==> config.mk <==
export PLATFORM = ihp-sg13g2
export DESIGN_NAME = vga_timing_gen_flat
export DESIGN_NICKNAME = d
export VERILOG_FILES = /design/src/rtl/vga_pkg.sv /design/src/rtl/vga_timing_gen_if.sv /design/src/rtl/vga_axis_counter.sv /design/src/rtl/vga_timing_gen.sv /design/src/flat_wrapper.sv
export SDC_FILE = /design/constraint.sdc
export NUM_CORES = 1
export LEC_CHECK = 0
export BUFFER_PORTS_ARGS = -buffer_cell sg13g2_buf_2
export CELL_PAD_IN_SITES_DETAIL_PLACEMENT = 1
export CELL_PAD_IN_SITES_GLOBAL_PLACEMENT = 1
export CORE_AREA = 30 30 136 139
export CTS_CLUSTER_DIAMETER = 40
export DETAILED_ROUTE_END_ITERATION = 10
export DIE_AREA = 0 0 166 169
export PLACE_DENSITY = 0.78
export SYNTH_ARGS = -nofsm -noshare
export SYNTH_HDL_FRONTEND = slang
export SYNTH_SLANG_ARGS = --single-unit
==> constraint.sdc <==
create_clock -name clk -period 1.14 [get_ports clk]
set_input_delay 0.114 -clock clk [delete_from_list [all_inputs] [get_ports clk]]
set_output_delay 0.114 -clock clk [all_outputs]
set_load 0.02 [all_outputs]
==> src/rtl/vga_pkg.sv <==
// vga_pkg: shared timing defaults, totals helpers and the 12-bit colour type
// used by the VGA timing generator and its axis counters.
package vga_pkg;

  localparam int unsigned H_VISIBLE_DEF = 640;
  localparam int unsigned H_FP_DEF      = 16;
  localparam int unsigned H_SYNC_DEF    = 96;
  localparam int unsigned H_BP_DEF      = 48;
  localparam int unsigned V_VISIBLE_DEF = 480;
  localparam int unsigned V_FP_DEF      = 10;
  localparam int unsigned V_SYNC_DEF    = 2;
  localparam int unsigned V_BP_DEF      = 33;

  typedef struct packed {
    logic [3:0] r;
    logic [3:0] g;
    logic [3:0] b;
  } rgb12_t;

  function automatic int unsigned h_total(input int unsigned vis, input int unsigned fp,
                                          input int unsigned sync, input int unsigned bp);
    return vis + fp + sync + bp;
  endfunction

  function automatic int unsigned v_total(input int unsigned vis, input int unsigned fp,
                                          input int unsigned sync, input int unsigned bp);
    return vis + fp + sync + bp;
  endfunction

  // Counter width able to hold 0..n-1; never narrower than one bit.
  function automatic int unsigned cnt_width(input int unsigned n);
    return (n > 1) ? $clog2(n) : 1;
  endfunction

endpackage

==> src/rtl/vga_timing_gen_if.sv <==
// vga_timing_gen_if: link between the timing generator and a pixel source.
//   pxl_x/pxl_y : pixel coordinate offered to the source (0 during blanking)
//   Red/Green/Blue/Draw : the source's combinational reply for that coordinate
// master = timing generator, slave = pixel source.
interface vga_timing_gen_if;
  logic [31:0] pxl_x;
  logic [31:0] pxl_y;
  logic [3:0]  Red;
  logic [3:0]  Green;
  logic [3:0]  Blue;
  logic        Draw;

  modport master (output pxl_x, pxl_y, input Red, Green, Blue, Draw);
  modport slave  (input pxl_x, pxl_y, output Red, Green, Blue, Draw);
endinterface

==> src/rtl/vga_axis_counter.sv <==
// vga_axis_counter: one raster axis (horizontal or vertical).
//   clk, resetN : clock, asynchronous active-low reset
//   adv         : advance by one position this clock
//   cnt         : current position 0..TOTAL-1
//   wrap        : cnt is at TOTAL-1 (the next advance returns to 0)
//   in_sync     : cnt lies in [SYNC_START, SYNC_START+SYNC_LEN-1]
module vga_axis_counter
  import vga_pkg::*;
#(
  parameter int unsigned TOTAL      = 800,
  parameter int unsigned SYNC_START = 656,
  parameter int unsigned SYNC_LEN   = 96,
  parameter int unsigned W          = cnt_width(TOTAL)
) (
  input  logic         clk,
  input  logic         resetN,
  input  logic         adv,
  output logic [W-1:0] cnt,
  output logic         wrap,
  output logic         in_sync
);

  logic [W-1:0] cnt_q, cnt_d;
  logic [31:0]  cnt_ext;

  assign cnt_ext = 32'(cnt_q);
  assign cnt     = cnt_q;
  assign wrap    = (cnt_ext == TOTAL - 1);
  // Compared at 32 bits: SYNC_START+SYNC_LEN may equal TOTAL, which need not fit in W.
  assign in_sync = (cnt_ext >= SYNC_START) && (cnt_ext < SYNC_START + SYNC_LEN);

  always_comb begin
    cnt_d = cnt_q;
    if (adv) begin
      cnt_d = wrap ? '0 : cnt_q + 1'b1;
    end
  end

  always_ff @(posedge clk or negedge resetN) begin
    if (!resetN) begin
      cnt_q <= '0;
    end else begin
      cnt_q <= cnt_d;
    end
  end

endmodule

==> src/rtl/vga_timing_gen.sv <==
// vga_timing_gen: VGA raster timing plus registered colour/sync output stage.
//   clk, resetN       : board clock, asynchronous active-low reset
//   src (master)      : pxl_x/pxl_y out to the pixel source, Red/Green/Blue/Draw back
//   vga_r/g/b         : registered colour to the DAC
//   vga_hs/vga_vs     : registered syncs, aligned with the colour
//   visible           : current coordinate is inside the active area
//   frame_start       : one-clock pulse in the pixel-enable clock of pixel (0,0)
// Each pixel lasts CLK_DIV clocks; the source reply is captured on the last
// clock of the pixel, so the pins lag pxl_x/pxl_y by exactly one pixel.
module vga_timing_gen
  import vga_pkg::*;
#(
  parameter int unsigned H_VISIBLE   = H_VISIBLE_DEF,
  parameter int unsigned H_FP        = H_FP_DEF,
  parameter int unsigned H_SYNC      = H_SYNC_DEF,
  parameter int unsigned H_BP        = H_BP_DEF,
  parameter int unsigned V_VISIBLE   = V_VISIBLE_DEF,
  parameter int unsigned V_FP        = V_FP_DEF,
  parameter int unsigned V_SYNC      = V_SYNC_DEF,
  parameter int unsigned V_BP        = V_BP_DEF,
  parameter logic        SYNC_ACTIVE = 1'b0,
  parameter int unsigned CLK_DIV     = 2,
  parameter logic [11:0] BG_COLOR    = 12'h000
) (
  input  logic              clk,
  input  logic              resetN,
  vga_timing_gen_if.master  src,
  output logic [3:0]        vga_r,
  output logic [3:0]        vga_g,
  output logic [3:0]        vga_b,
  output logic              vga_hs,
  output logic              vga_vs,
  output logic              visible,
  output logic              frame_start
);

  localparam int unsigned H_TOTAL = h_total(H_VISIBLE, H_FP, H_SYNC, H_BP);
  localparam int unsigned V_TOTAL = v_total(V_VISIBLE, V_FP, V_SYNC, V_BP);
  localparam int unsigned HW      = cnt_width(H_TOTAL);
  localparam int unsigned VW      = cnt_width(V_TOTAL);
  localparam int unsigned DW      = cnt_width(CLK_DIV);

  // Pixel-clock divider; with CLK_DIV=1 the counter is stuck at 0 and pix_en is always high.
  logic [DW-1:0] div_cnt_q, div_cnt_d;
  logic          pix_en;

  assign pix_en = (32'(div_cnt_q) == CLK_DIV - 1);

  always_comb begin
    div_cnt_d = pix_en ? '0 : div_cnt_q + 1'b1;
  end

  always_ff @(posedge clk or negedge resetN) begin
    if (!resetN) begin
      div_cnt_q <= '0;
    end else begin
      div_cnt_q <= div_cnt_d;
    end
  end

  logic [HW-1:0] h_cnt;
  logic [VW-1:0] v_cnt;
  logic          h_wrap, v_wrap, h_sync, v_sync;

  vga_axis_counter #(
    .TOTAL      (H_TOTAL),
    .SYNC_START (H_VISIBLE + H_FP),
    .SYNC_LEN   (H_SYNC)
  ) u_h_axis (
    .clk     (clk),
    .resetN  (resetN),
    .adv     (pix_en),
    .cnt     (h_cnt),
    .wrap    (h_wrap),
    .in_sync (h_sync)
  );

  vga_axis_counter #(
    .TOTAL      (V_TOTAL),
    .SYNC_START (V_VISIBLE + V_FP),
    .SYNC_LEN   (V_SYNC)
  ) u_v_axis (
    .clk     (clk),
    .resetN  (resetN),
    .adv     (pix_en && h_wrap),
    .cnt     (v_cnt),
    .wrap    (v_wrap),
    .in_sync (v_sync)
  );

  assign visible     = (32'(h_cnt) < H_VISIBLE) && (32'(v_cnt) < V_VISIBLE);
  assign src.pxl_x   = visible ? 32'(h_cnt) : '0;
  assign src.pxl_y   = visible ? 32'(v_cnt) : '0;
  assign frame_start = pix_en && (h_cnt == '0) && (v_cnt == '0);

  // Output stage: colour and both syncs come from the same counter state,
  // so they leave together one pixel later.
  rgb12_t rgb_q, rgb_d;
  logic   hs_q, hs_d, vs_q, vs_d;

  always_comb begin
    rgb_d = rgb_q;
    hs_d  = hs_q;
    vs_d  = vs_q;
    if (pix_en) begin
      if (!visible) begin
        rgb_d = '0;
      end else if (src.Draw) begin
        rgb_d = rgb12_t'({src.Red, src.Green, src.Blue});
      end else begin
        rgb_d = rgb12_t'(BG_COLOR);
      end
      hs_d = h_sync ? SYNC_ACTIVE : ~SYNC_ACTIVE;
      vs_d = v_sync ? SYNC_ACTIVE : ~SYNC_ACTIVE;
    end
  end

  always_ff @(posedge clk or negedge resetN) begin
    if (!resetN) begin
      rgb_q <= '0;
      hs_q  <= ~SYNC_ACTIVE;
      vs_q  <= ~SYNC_ACTIVE;
    end else begin
      rgb_q <= rgb_d;
      hs_q  <= hs_d;
      vs_q  <= vs_d;
    end
  end

  assign vga_r  = rgb_q.r;
  assign vga_g  = rgb_q.g;
  assign vga_b  = rgb_q.b;
  assign vga_hs = hs_q;
  assign vga_vs = vs_q;

  // v_wrap is part of the axis interface but frame wrap is implied by the counter itself.
  logic unused_v_wrap;
  assign unused_v_wrap = v_wrap;

endmodule
==> src/flat_wrapper.sv <==
// flat-port wrapper written by rule: the top's interface ports become plain ports
module vga_timing_gen_flat import vga_pkg::*;
#(
  parameter int unsigned H_VISIBLE   = H_VISIBLE_DEF,
  parameter int unsigned H_FP        = H_FP_DEF,
  parameter int unsigned H_SYNC      = H_SYNC_DEF,
  parameter int unsigned H_BP        = H_BP_DEF,
  parameter int unsigned V_VISIBLE   = V_VISIBLE_DEF,
  parameter int unsigned V_FP        = V_FP_DEF,
  parameter int unsigned V_SYNC      = V_SYNC_DEF,
  parameter int unsigned V_BP        = V_BP_DEF,
  parameter logic        SYNC_ACTIVE = 1'b0,
  parameter int unsigned CLK_DIV     = 2,
  parameter logic [11:0] BG_COLOR    = 12'h000
)
  (clk, resetN, vga_r, vga_g, vga_b, vga_hs, vga_vs, visible, frame_start, src_pxl_x, src_pxl_y, src_Red, src_Green, src_Blue, src_Draw);
  vga_timing_gen_if src_i ();
  input  logic clk;
  input  logic resetN;
  output logic [3:0] vga_r;
  output logic [3:0] vga_g;
  output logic [3:0] vga_b;
  output logic vga_hs;
  output logic vga_vs;
  output logic visible;
  output logic frame_start;
  output wire logic [$bits(src_i.pxl_x)-1:0] src_pxl_x;
  output wire logic [$bits(src_i.pxl_y)-1:0] src_pxl_y;
  input wire logic [$bits(src_i.Red)-1:0] src_Red;
  input wire logic [$bits(src_i.Green)-1:0] src_Green;
  input wire logic [$bits(src_i.Blue)-1:0] src_Blue;
  input wire logic [$bits(src_i.Draw)-1:0] src_Draw;
  assign src_pxl_x = src_i.pxl_x;
  assign src_pxl_y = src_i.pxl_y;
  assign src_i.Red = src_Red;
  assign src_i.Green = src_Green;
  assign src_i.Blue = src_Blue;
  assign src_i.Draw = src_Draw;
  vga_timing_gen #(.H_VISIBLE(H_VISIBLE), .H_FP(H_FP), .H_SYNC(H_SYNC), .H_BP(H_BP), .V_VISIBLE(V_VISIBLE), .V_FP(V_FP), .V_SYNC(V_SYNC), .V_BP(V_BP), .SYNC_ACTIVE(SYNC_ACTIVE), .CLK_DIV(CLK_DIV), .BG_COLOR(BG_COLOR)) u_core (.clk(clk), .resetN(resetN), .src(src_i), .vga_r(vga_r), .vga_g(vga_g), .vga_b(vga_b), .vga_hs(vga_hs), .vga_vs(vga_vs), .visible(visible), .frame_start(frame_start));
endmodule
==> ihp-sg13g2_excerpts/config.mk <==
# From ihp-sg13g2/config.mk (excerpt)
# A value set with ?= is a default, which the design's own settings replace.
export DONT_USE_CELLS += \
sg13g2_lgcp_1 \
sg13g2_sighold \
sg13g2_slgcp_1 \
sg13g2_dfrbp_2
export MIN_ROUTING_LAYER    ?= Metal2
export MAX_ROUTING_LAYER    ?= Metal5
==> ihp-sg13g2_excerpts/tech.lef <==
# From ihp-sg13g2/lef/sg13g2_tech.lef (excerpt)
LAYER Metal2
  TYPE ROUTING ;
  DIRECTION VERTICAL ;
  PITCH 0.48 ;
  WIDTH 0.20 ;
END Metal2
LAYER Metal3
  TYPE ROUTING ;
  DIRECTION HORIZONTAL ;
  PITCH 0.42 ;
  WIDTH 0.20 ;
END Metal3
LAYER Metal4
  TYPE ROUTING ;
  DIRECTION VERTICAL ;
  PITCH 0.48 ;
  WIDTH 0.20 ;
END Metal4
LAYER Metal5
  TYPE ROUTING ;
  DIRECTION HORIZONTAL ;
  PITCH 0.42 ;
  WIDTH 0.20 ;
END Metal5
# From ihp-sg13g2/lef/sg13g2_stdcell.lef (excerpt)
SITE CoreSite
  CLASS CORE ;
  SIZE 0.48 BY 3.78 ;
END CoreSite
==> ihp-sg13g2_excerpts/setRC.tcl <==
# From ihp-sg13g2/setRC.tcl (excerpt)
# Resistance in kohm and capacitance in pF, per um of wire. Final timing uses extracted values instead.
set_layer_rc -layer Metal2 -resistance 2.53519E-03 -capacitance 1.69121E-04
set_layer_rc -layer Metal3 -resistance 1.54329E-03 -capacitance 1.82832E-04
set_layer_rc -layer Metal4 -resistance 6.31424E-04 -capacitance 1.66454E-04
set_layer_rc -layer Metal5 -resistance 6.84051E-04 -capacitance 8.57431E-05
set_wire_rc -signal -resistance 2.07259E-03 -capacitance 1.73072E-04
set_wire_rc -clock -resistance 2.48603E-03 -capacitance 1.44812E-04
==> ihp-sg13g2_excerpts/cells.lib <==
/* An excerpt, not the whole library; the values are those that the flow read. It holds, for a
   selection of cell families, the type with the most total area after synthesis (run 1). It also
   covers part of the worst setup path after synthesis (run 1). Some of that path's arcs have their
   delay table, in full. Further tables are examples, with their first few index points only. Other
   cells, attributes and tables are omitted. */
/* ihp-sg13g2/lib/sg13g2_stdcell_typ_1p20V_25C.lib */
library (sg13g2_stdcell_typ_1p20V_25C) {
  delay_model : table_lookup;
  capacitive_load_unit (1,pf);
  leakage_power_unit : "1pW";
  time_unit : "1ns";
  voltage_unit : "1V";
  input_threshold_pct_fall : 50;
  input_threshold_pct_rise : 50;
  nom_temperature : 25;
  nom_voltage : 1.2;
  output_threshold_pct_fall : 50;
  output_threshold_pct_rise : 50;
  slew_lower_threshold_pct_fall : 20;
  slew_lower_threshold_pct_rise : 20;
  slew_upper_threshold_pct_fall : 80;
  slew_upper_threshold_pct_rise : 80;
  operating_conditions (sg13g2_stdcell_typ_1p20V_25C) {
    process : 1;
    temperature : 25;
    voltage : 1.2;
  }
  lu_table_template (TIMING_DELAY_7x7ds1) {
    variable_1 : input_net_transition;
    variable_2 : total_output_net_capacitance;
  }
  power_lut_template (passive_POWER_7x1ds1) {
    variable_1 : input_transition_time;
  }
  cell (sg13g2_and2_1) {
    area : 9.072;
    cell_leakage_power : 137.61;
    pin (X) {
      direction : "output";
      function : "(A*B)";
    }
    pin (A) {
      direction : "input";
      capacitance : 0.00254256;
    }
    pin (B) {
      direction : "input";
      capacitance : 0.00253612;
    }
  }
  cell (sg13g2_buf_1) {
    area : 7.2576;
    cell_leakage_power : 110.317;
    pin (X) {
      direction : "output";
      function : "A";
    }
    pin (A) {
      direction : "input";
      capacitance : 0.00226339;
    }
  }
  cell (sg13g2_dfrbpq_1) {
    area : 48.9888;
    cell_leakage_power : 510.516;
    pin (Q) {
      direction : "output";
      function : "IQ";
    }
    pin (CLK) {
      direction : "input";
      capacitance : 0.00276968;
      internal_power () {
        rise_power (passive_POWER_7x1ds1) {
          index_1 ("0.0186, 0.0966");
          values ( \
            "0.0110468, 0.0106605" \
          );
        }
      }
    }
    pin (D) {
      direction : "input";
      capacitance : 0.00141962;
    }
    pin (RESET_B) {
      direction : "input";
      capacitance : 0.00508666;
    }
    ff (IQ,IQN) {
      clear : "RESET_B'";
      clocked_on : "CLK";
      next_state : "D";
    }
  }
  cell (sg13g2_nor4_2) {
    area : 21.7728;
    pin (Y) {
      direction : "output";
      function : "!(A+B+C+D)";
      timing () {
        related_pin : "B";
        timing_sense : negative_unate;
        timing_type : combinational;
        cell_rise (TIMING_DELAY_7x7ds1) {
          index_1 ("0.0186, 0.0966, 0.174, 0.3294, 0.6408, 1.263, 2.5074");
          index_2 ("0.001, 0.0468, 0.078, 0.1296, 0.216, 0.36, 0.6");
          values ( \
            "0.106402, 0.381209, 0.565723, 0.870422, 1.38039, 2.23012, 3.64633", \
            "0.131772, 0.407908, 0.592791, 0.898184, 1.40872, 2.25888, 3.6756", \
            "0.148284, 0.429142, 0.614416, 0.91995, 1.43094, 2.28123, 3.69725", \
            "0.171035, 0.469407, 0.655678, 0.961455, 1.47611, 2.32276, 3.73989", \
            "0.198486, 0.541047, 0.735455, 1.04524, 1.55715, 2.40812, 3.82583", \
            "0.229612, 0.652975, 0.869757, 1.19948, 1.724, 2.5772, 3.99471", \
            "0.283305, 0.82364, 1.08197, 1.45514, 2.02385, 2.90841, 4.33699" \
          );
        }
      }
    }
    pin (A) {
      direction : "input";
      capacitance : 0.00575888;
    }
    pin (B) {
      direction : "input";
      capacitance : 0.00571716;
    }
    pin (C) {
      direction : "input";
      capacitance : 0.00567206;
    }
    pin (D) {
      direction : "input";
      capacitance : 0.00553397;
    }
  }
  cell (sg13g2_or4_2) {
    area : 16.3296;
    pin (X) {
      direction : "output";
      function : "(A+B+C+D)";
      timing () {
        related_pin : "A";
        timing_sense : positive_unate;
        timing_type : combinational;
        cell_fall (TIMING_DELAY_7x7ds1) {
          index_1 ("0.0186, 0.0966, 0.174, 0.3294, 0.6408, 1.263, 2.5074");
          index_2 ("0.001, 0.0468, 0.078, 0.1296, 0.216, 0.36, 0.6");
          values ( \
            "0.231704, 0.337034, 0.381946, 0.44824, 0.549246, 0.711606, 0.978363", \
            "0.257882, 0.363022, 0.408834, 0.474358, 0.575963, 0.738048, 1.00524", \
            "0.277402, 0.382876, 0.428377, 0.494364, 0.595534, 0.757655, 1.02502", \
            "0.308257, 0.41523, 0.461024, 0.527052, 0.628654, 0.791036, 1.05802", \
            "0.353279, 0.464788, 0.511382, 0.578725, 0.681198, 0.844107, 1.11099", \
            "0.411252, 0.531537, 0.581411, 0.650754, 0.754526, 0.918402, 1.1859", \
            "0.483529, 0.621917, 0.676119, 0.751509, 0.859972, 1.0252, 1.2936" \
          );
        }
      }
    }
    pin (A) {
      direction : "input";
      capacitance : 0.00256792;
    }
    pin (B) {
      direction : "input";
      capacitance : 0.00249513;
    }
    pin (C) {
      direction : "input";
      capacitance : 0.0024635;
    }
    pin (D) {
      direction : "input";
      capacitance : 0.00237806;
    }
  }
}
### The excerpt's cells in the synthesized netlist (run 1)

Cells by type
* dfrbpq_1: count 35, area of all instances 1714.6 um2
* buf_1: count 51, area of all instances 370.1 um2
* and2_1: count 24, area of all instances 217.7 um2
* nor4_2: count 1, area of all instances 21.8 um2
* or4_2: count 1, area of all instances 16.3 um2
* types not in the excerpt (25): count 118, area of all instances 1239.2 um2
* all cells: count 230, area of all instances 3579.8 um2

### Cell delays on the worst setup path before layout (run 1)

Ideal clock, no wire load.

* kind: reg-to-reg
* clock arrival at the launching flip-flop: 0.0000 ns

Arc by arc
* dfrbpq_1: pins CLK->Q, edge in and out rise->rise, input transition 0.0000 ns, load capacitance 0.0231 pF, cell delay 0.2115 ns
* nand4_1: pins C->Y, edge in and out rise->fall, input transition 0.1018 ns, load capacitance 0.0131 pF, cell delay 0.2052 ns
* or4_2: pins A->X, edge in and out fall->fall, input transition 0.1814 ns, load capacitance 0.0169 pF, cell delay 0.3154 ns
* buf_8: pins A->X, edge in and out fall->fall, input transition 0.0758 ns, load capacitance 0.0310 pF, cell delay 0.1010 ns
* nor4_2: pins B->Y, edge in and out fall->rise, input transition 0.0290 ns, load capacitance 0.0052 pF, cell delay 0.1351 ns
* xor2_1: pins B->X, edge in and out rise->rise, input transition 0.1156 ns, load capacitance 0.0014 pF, cell delay 0.1138 ns

* arrival time: 1.0820 ns
* required time: 1.0164 ns
* setup slack: -0.0656 ns

==> results of run 1 <==
-- critical path: cells and delay by family, from the launching register on --
family	cells	cell delay [ns]
buffers and inverters	4	0.37
AO/OA/AOI/OAI	1	0.21
flip-flops	1	0.20
AND/OR/NAND/NOR	2	0.19
-- final timing paths --
kind / end / startpoint / slack [ns] / cells past startpoint
setup / recovery: src_pxl_x[4] / u_core.u_v_axis.cnt[6] / -0.17 / 7
hold / removal: u_core.vga_b[3] / src_Blue[3] / 0.08 / 2
setup reg to reg: u_core.u_v_axis.cnt[6] / u_core.div_cnt_q / -0.08 / 4
hold reg to reg: u_core.vga_vs / u_core.vga_vs / 0.32 / 2
max in group asynchronous: u_core.vga_r[3] / resetN / 0.72 / 2
min in group asynchronous: u_core.u_v_axis.cnt[6] / resetN / 0.13 / 1
-- cell type report --
cell class | instances | area (µm²) | share of cell area (%)
clock buffers | 9 | 130.6 | 2.506
clock inverters | 5 | 27.22 | 0.5221
inverters | 6 | 32.66 | 0.6265
multi-input cells | 134 | 1526 | 29.27
flip-flops and latches | 35 | 1731 | 33.21
tie cells | 45 | 326.6 | 6.265
repair buffers | 109 | 1439 | 27.60
-- placed cells by master (no fill, tap or decap), types with 2 or more instances in the layout --
cell type,count
tielo,45
buf_1,44
buf_2,36
dfrbpq_1,26
and2_1,24
buf_8,24
a21o_1,13
nor2b_1,13
inv_1,11
nand2_1,11
buf_4,9
dfrbpq_2,9
nor4_2,8
xnor2_1,8
nand4_1,7
o21ai_1,7
nand3_1,6
xor2_1,5
buf_16,5
nor3_2,3
and4_1,3
a21oi_1,3
and3_1,2
or2_1,2
nor3_1,2
or4_1,2
nand3b_1,2
nor2_1,2
nor2_2,2
nor4_1,2
-- metrics by stage --
step           utilization [%]  total power, mW  hold WS [ns]
2_1_floorplan                -            1.810        0.2110
3_3_place_gp             37.97            1.838        0.2782
3_5_place_dp             38.04            1.839        0.2811
4_1_cts                  44.82            2.434       0.06116
5_1_grt                  46.64            2.514       0.05486
6_report                 46.64            2.441       0.08338
-- power by group through the flow --
stage               logic, mW  registers, mW  clock network (mW)
CTS                     0.159           1.67               0.603
global route            0.188           1.67               0.653
detailed placement      0.151           1.69                   0
floorplan               0.109           1.70                   0
finish                  0.171           1.67               0.597
global placement        0.149           1.69                   0
-- registers in the layout, summed over array words and instances, names as in the netlist --
signal and cells:
u_core.u_h_axis.cnt 10, u_core.vga_g 4, u_core.vga_hs 1, u_core.u_v_axis.cnt 10
u_core.vga_b 4, u_core.vga_vs 1, u_core.vga_r 4, u_core.div_cnt_q 1
-- cells by family after synthesis --
| family | synth area share, % |
|---|---|
| buffers and inverters | 12.42 |
| and+or+nand+nor | 26.41 |
| other | 0.2027 |
| DFF | 47.90 |
| xor gates and xnor gates | 5.271 |
| AOI/OAI and AO/OA | 7.805 |
-- per-layer routing --
metal	global-route usage [%]	wire, µm
Metal4	0	115
Metal5	0	0
Metal3	7.938	4665
Metal2	13.01	5992
-- timing repair --
action / in CTS / in global routing
pin swaps: 19 / 23
setup buffers: 21 / 2
endpoints found under the setup margin: 35 / 48
gates resized for setup: 48 / 19
==> flow_metrics.tcl, run 1 <==
set metrics [dict create \
    path_clk_slew_ns 0.04 \
    synth.area.top_cells "dfrbpq_1 48%, buf_1 10%, and2_1 6.1%, a21o_1 4.6%, nor2b_1 3.3%" \
    status "finished, violations left" \
    cts.sinks 35 \
    yosys.cell_count.top_type "buf_1" \
    grt_pass1_vias 1922 \
    worstSetupPathType "flip-flop to output pin" \
    post_dp_cell_area_mm2 0.004251 \
    viasPerCell 5.353 \
    max-cap-violations 0 \
    layout.cells.non_filler 343 \
    yosys.area.top_type "dfrbpq_1" \
    p_leak_nw 379.8 \
    clockBufferDepth 2 \
    ctsHoldBuffers 0 \
    nFillCells 778 \
    grt_pass1_wl_mm 15.16 \
    fp.dieW_um 166 \
    core_mm2 0.01118 \
    worstSkewPairLatency_ns 0.23 \
    synth_ff_type "dfrbpq_1" \
    drt-total-wl_mm 10.77 \
    routedWlPerCell_um 31.41 \
    place_congestion 0.5645 \
    cp-end-kind "output pin" \
    path_max_fanout 8 \
    clockPowerShare_pct 24.5 \
    grt_max_degree 9 \
    grt_antenna_before_repair 0 \
    maxSlewViolCount 0 \
    worst_slew_pin_slew_ns 0.2376 \
    rows 28 \
    numPortBuffers 49 \
    grt_use_total_pct 5.084 \
    critPathRequiredTime_ns 1.03 \
    numPlacedInstances 308 \
    setup_viol 43 \
    slowest_delay_ns 0.21 \
    netlist_instances 230 \
    syn_to_final_growth_pct 45.62 \
    ys_ff_latch 35 \
    pre_cts_ws_ns -0.05703 \
    layout_setup_ws_ns -0.1737 \
    vdd_ir_drop_max_uv 4090 \
    ys_warn_count 1 \
    die_h_um 169 \
    ant_nets 0 \
    worstPathArrival_ns 1.20 \
    synth.distinct_cells 30 \
    syn_area_mm2 0.003580 \
    p_switching_mw 0.4184 \
    antenna_cells 0 \
    rsz0062_at_grt "yes" \
    start_kind "flip-flop" \
    tns_ns -3.873 \
    crit_chain "and3_1 > a221oi_1 > buf_8 > buf_16 > buf_16 > and2_1 > buf_8" \
    layout-drive-gt1-share_pct 29.45 \
    p_sw_share_pct 17.14 \
    yosys.area.top_type_share_pct 47.90 \
    drv_fanout 0 \
    cellPowerDensity_mw_per_mm2 468.3 \
    final_nets 355 \
    hpwl_mm 8.344 \
    hp-class "input pin to flip-flop" \
    cp_slowest_cell "a221oi_1" \
    hold_viol 0 \
    syn_avg_cell_area_um2 15.56 \
    maxSlewHeadroom_pct 90.52 \
    cts_tree "built" \
    vias 1836 \
    failed_checks "setup timing" \
    period_share_pct 115.2 \
    postLayoutCellArea_mm2 0.005213 \
    start_util_pct 32.03 \
    fmax_mhz 761.2 \
    cts_made_buffers 9 \
    ys_seq_area_share_pct 47.90 \
    combPwrFrac_pct 7.0 \
    root_buffer "buf_4" \
    route.detailed.drc 0 \
    finalClockSkew_ns 0.004593 \
    firstDrtPassIters 4 \
    globalRouteOverflowTotal 0 \
    ios 95 \
    seq_power_share_pct 68.5 \
    h-tree-depth 3 \
    finalCriticalPeriod_ns 1.314 \
    fp.dieArea_mm2 0.02805 \
    tap_cells 0 \
    p_int_mw 2.022 \
    ys_top_cells_by_count "51 x buf_1, 35 x dfrbpq_1, 24 x and2_1, 13 x a21o_1, 13 x nor2b_1" \
    drt-initial-drc-count 86 \
]
No activity file was read; power rests on OpenSTA's default activity.
==> inputs of run 2 (changes only) <==
--- a/config.mk
+++ b/config.mk
@@ -8,11 +8,11 @@
 export BUFFER_PORTS_ARGS = -buffer_cell sg13g2_buf_2
 export CELL_PAD_IN_SITES_DETAIL_PLACEMENT = 1
 export CELL_PAD_IN_SITES_GLOBAL_PLACEMENT = 1
-export CORE_AREA = 30 30 136 139
+export CORE_AREA = 30 30 130 133
 export CTS_CLUSTER_DIAMETER = 40
 export DETAILED_ROUTE_END_ITERATION = 10
-export DIE_AREA = 0 0 166 169
-export PLACE_DENSITY = 0.78
+export DIE_AREA = 0 0 160 163
+export PLACE_DENSITY = 0.83
 export SYNTH_ARGS = -nofsm -noshare
 export SYNTH_HDL_FRONTEND = slang
 export SYNTH_SLANG_ARGS = --single-unit
==> constraint.sdc (replaced) <==
create_clock -name clk -period 1.45 [get_ports clk]
set_input_delay 0.145 -clock clk [delete_from_list [all_inputs] [get_ports clk]]
set_output_delay 0.145 -clock clk [all_outputs]
set_load 0.02 [all_outputs]
==> run 2 against run 1 <==
  * The flow now finishes without violations
  * Critical path depth is 1 lower
  * Critical endpoint is now src_pxl_x[0]
  * Critical path type unchanged
  * Largest cell class unchanged
  * Highest routed layer unchanged
  * Sequential cell count stayed put
  * Sequential share of layout area is 6.6 points higher
  * Routed wire length is 13% lower
  * Worst hold slack better by 0.020 ns
  * Utilization is 4.1 points lower
  * Power is 22% lower
  * Clock skew is 0.00072 ns higher
  * Register-to-register slack better by 0.25 ns
==> flow_metrics.tcl, run 2 (synthesized netlist as in run 1, its figures left out) <==
set metrics [dict create \
    status "complete, no violations" \
    route.detailed.drc 0 \
    core_mm2 0.01014 \
    layout.cells.non_filler 308 \
    postLayoutCellArea_mm2 0.004311 \
    post_dp_cell_area_mm2 0.004084 \
    viasPerCell 5.299 \
    ant_nets 0 \
    rows 27 \
    fmax_mhz 720.6 \
    pre_cts_ws_ns 0.1767 \
    ios 95 \
    tap_cells 0 \
    hp-class "input pin to flip-flop" \
    p_total_mw 1.904 \
    die_h_um 163 \
    drt-total-wl_mm 9.358 \
    maxSlewViolCount 0 \
    slowest_delay_ns 0.23 \
    whs_ns 0.1038 \
    fp.dieArea_mm2 0.02608 \
    grt_use_total_pct 4.876 \
    wl_metal4_um 50 \
    crit_chain "and3_1 > a221oi_1 > buf_2 > buf_2 > and2_1 > buf_2" \
    fp.dieW_um 160 \
    numPortBuffers 49 \
    worst_slew_pin_slew_ns 0.2427 \
    final_common_cell "buf_2" \
    vdd_ir_drop_max_uv 10350 \
    grt_max_degree 9 \
    syn_to_final_growth_pct 20.43 \
    grt_pass1_wl_mm 13.68 \
    grt_antenna_before_repair 0 \
    firstDrtPassIters 4 \
    cts_tree "built" \
    globalRouteOverflowTotal 0 \
    maxSlewHeadroom_pct 90.32 \
    grt_pass1_vias 1787 \
    drv_fanout 0 \
    path_max_fanout 8 \
    setup_viol 0 \
    drt-initial-drc-count 59 \
    numPlacedInstances 290 \
    max-cap-violations 0 \
    final_nets 320 \
    fin_util_pct 42.51 \
    hold_viol 0 \
    finalCriticalPeriod_ns 1.388 \
    ctsHoldBuffers 0 \
    route.metal3.wl_mm 4.431 \
    critPathRequiredTime_ns 1.31 \
    cts.sinks 35 \
    final_cell_mix "52 x buf_2, 45 x tielo, 34 x dfrbpq_1" \
    wl_metal2_mm 4.876 \
    root_buffer "buf_4" \
    worstPathArrival_ns 1.24 \
    cp_slowest_cell "dfrbpq_1" \
    place_congestion 0.5510 \
    start_util_pct 35.30 \
    period_share_pct 95.70 \
    cpMostUsedCell "buf_2" \
    vias 1632 \
    h-tree-depth 3 \
    path_clk_slew_ns 0.04 \
    layout_setup_ws_ns 0.06235 \
    routedWlPerCell_um 30.38 \
    p_leak_nw 352.6 \
    cts_made_buffers 9 \
    worstSetupPathType "flip-flop to output pin" \
    hpwl_mm 7.709 \
    top_layer "Metal4" \
    cp-end-kind "output pin" \
    clockBufferDepth 2 \
    worstSkewPairLatency_ns 0.23 \
    cellPowerDensity_mw_per_mm2 441.6 \
    layout-drive-gt1-share_pct 22.40 \
    tns_ns 0 \
    start_kind "flip-flop" \
    finalClockSkew_ns 0.005313 \
    antenna_cells 0 \
]
run 2: changes by cell type in the layout (fill, tap and decap cells not counted), moves of 2 or more:
cell / change
dfrbpq_1: +8
buf_8: -24
nor3_2: -3
buf_2: +16
nor3_1: +3
nor2_2: -2
dfrbpq_2: -8
buf_1: -22
nor4_2: -4
buf_16: -5
nor4_1: +4
nor2_1: +2
run 2: power breakdown:
| part | internal, mW | switching (mW) | total [mW] |
|---|---|---|---|
| clock network | 0.237 | 0.230 | 0.468 |
| logic | 0.0340 | 0.0896 | 0.124 |
| registers | 1.31 | 0.00465 | 1.31 |
run 2: per-layer routing:
metal   up-vias  track usage, %
Metal5        -               0
Metal4        0               0
Metal3       10           8.097
Metal2      754           11.84
Metal1      868               -
run 2: what timing repair did:
item	4_1_cts	5_1_grt
resized for setup	4	3
setup buffers	2	2
endpoints found under the setup margin	15	18
pin swaps	0	1
hold endpoints to repair	0	0
cloned	0	0
run 2: path summary, 6_finish.rpt:
kind	start	endpoint	slack, ns	cells past startpoint
min reg2reg	u_core.vga_hs	u_core.vga_hs	0.31	2
min in group asynchronous	resetN	u_core.u_v_axis.cnt[4]	0.33	2
max reg2reg	u_core.u_v_axis.cnt[7]	u_core.vga_b[3]	0.17	6
min	src_Blue[0]	u_core.vga_b[0]	0.10	2
max	u_core.u_v_axis.cnt[7]	src_pxl_x[0]	0.06	6
max in group asynchronous	resetN	u_core.u_h_axis.cnt[1]	1.04	2
run 2: critical path, delay by kind of cell (launching register included):
kind	cells	cell delay (ns)
AOI/OAI and AO/OA	1	0.19
buffers and inverters	3	0.39
DFF	1	0.23
and+or+nand+nor	2	0.21
run 2: final cells by class:
cell class	count	area (µm²)
clock inverters	5	27.22
multi-input cells	134	1446
tie cells	45	326.6
fillers	743	5830
flip-flops and latches	35	1716
repair buffers	74	631.4
clock buffers	9	130.6
inverters	6	32.66
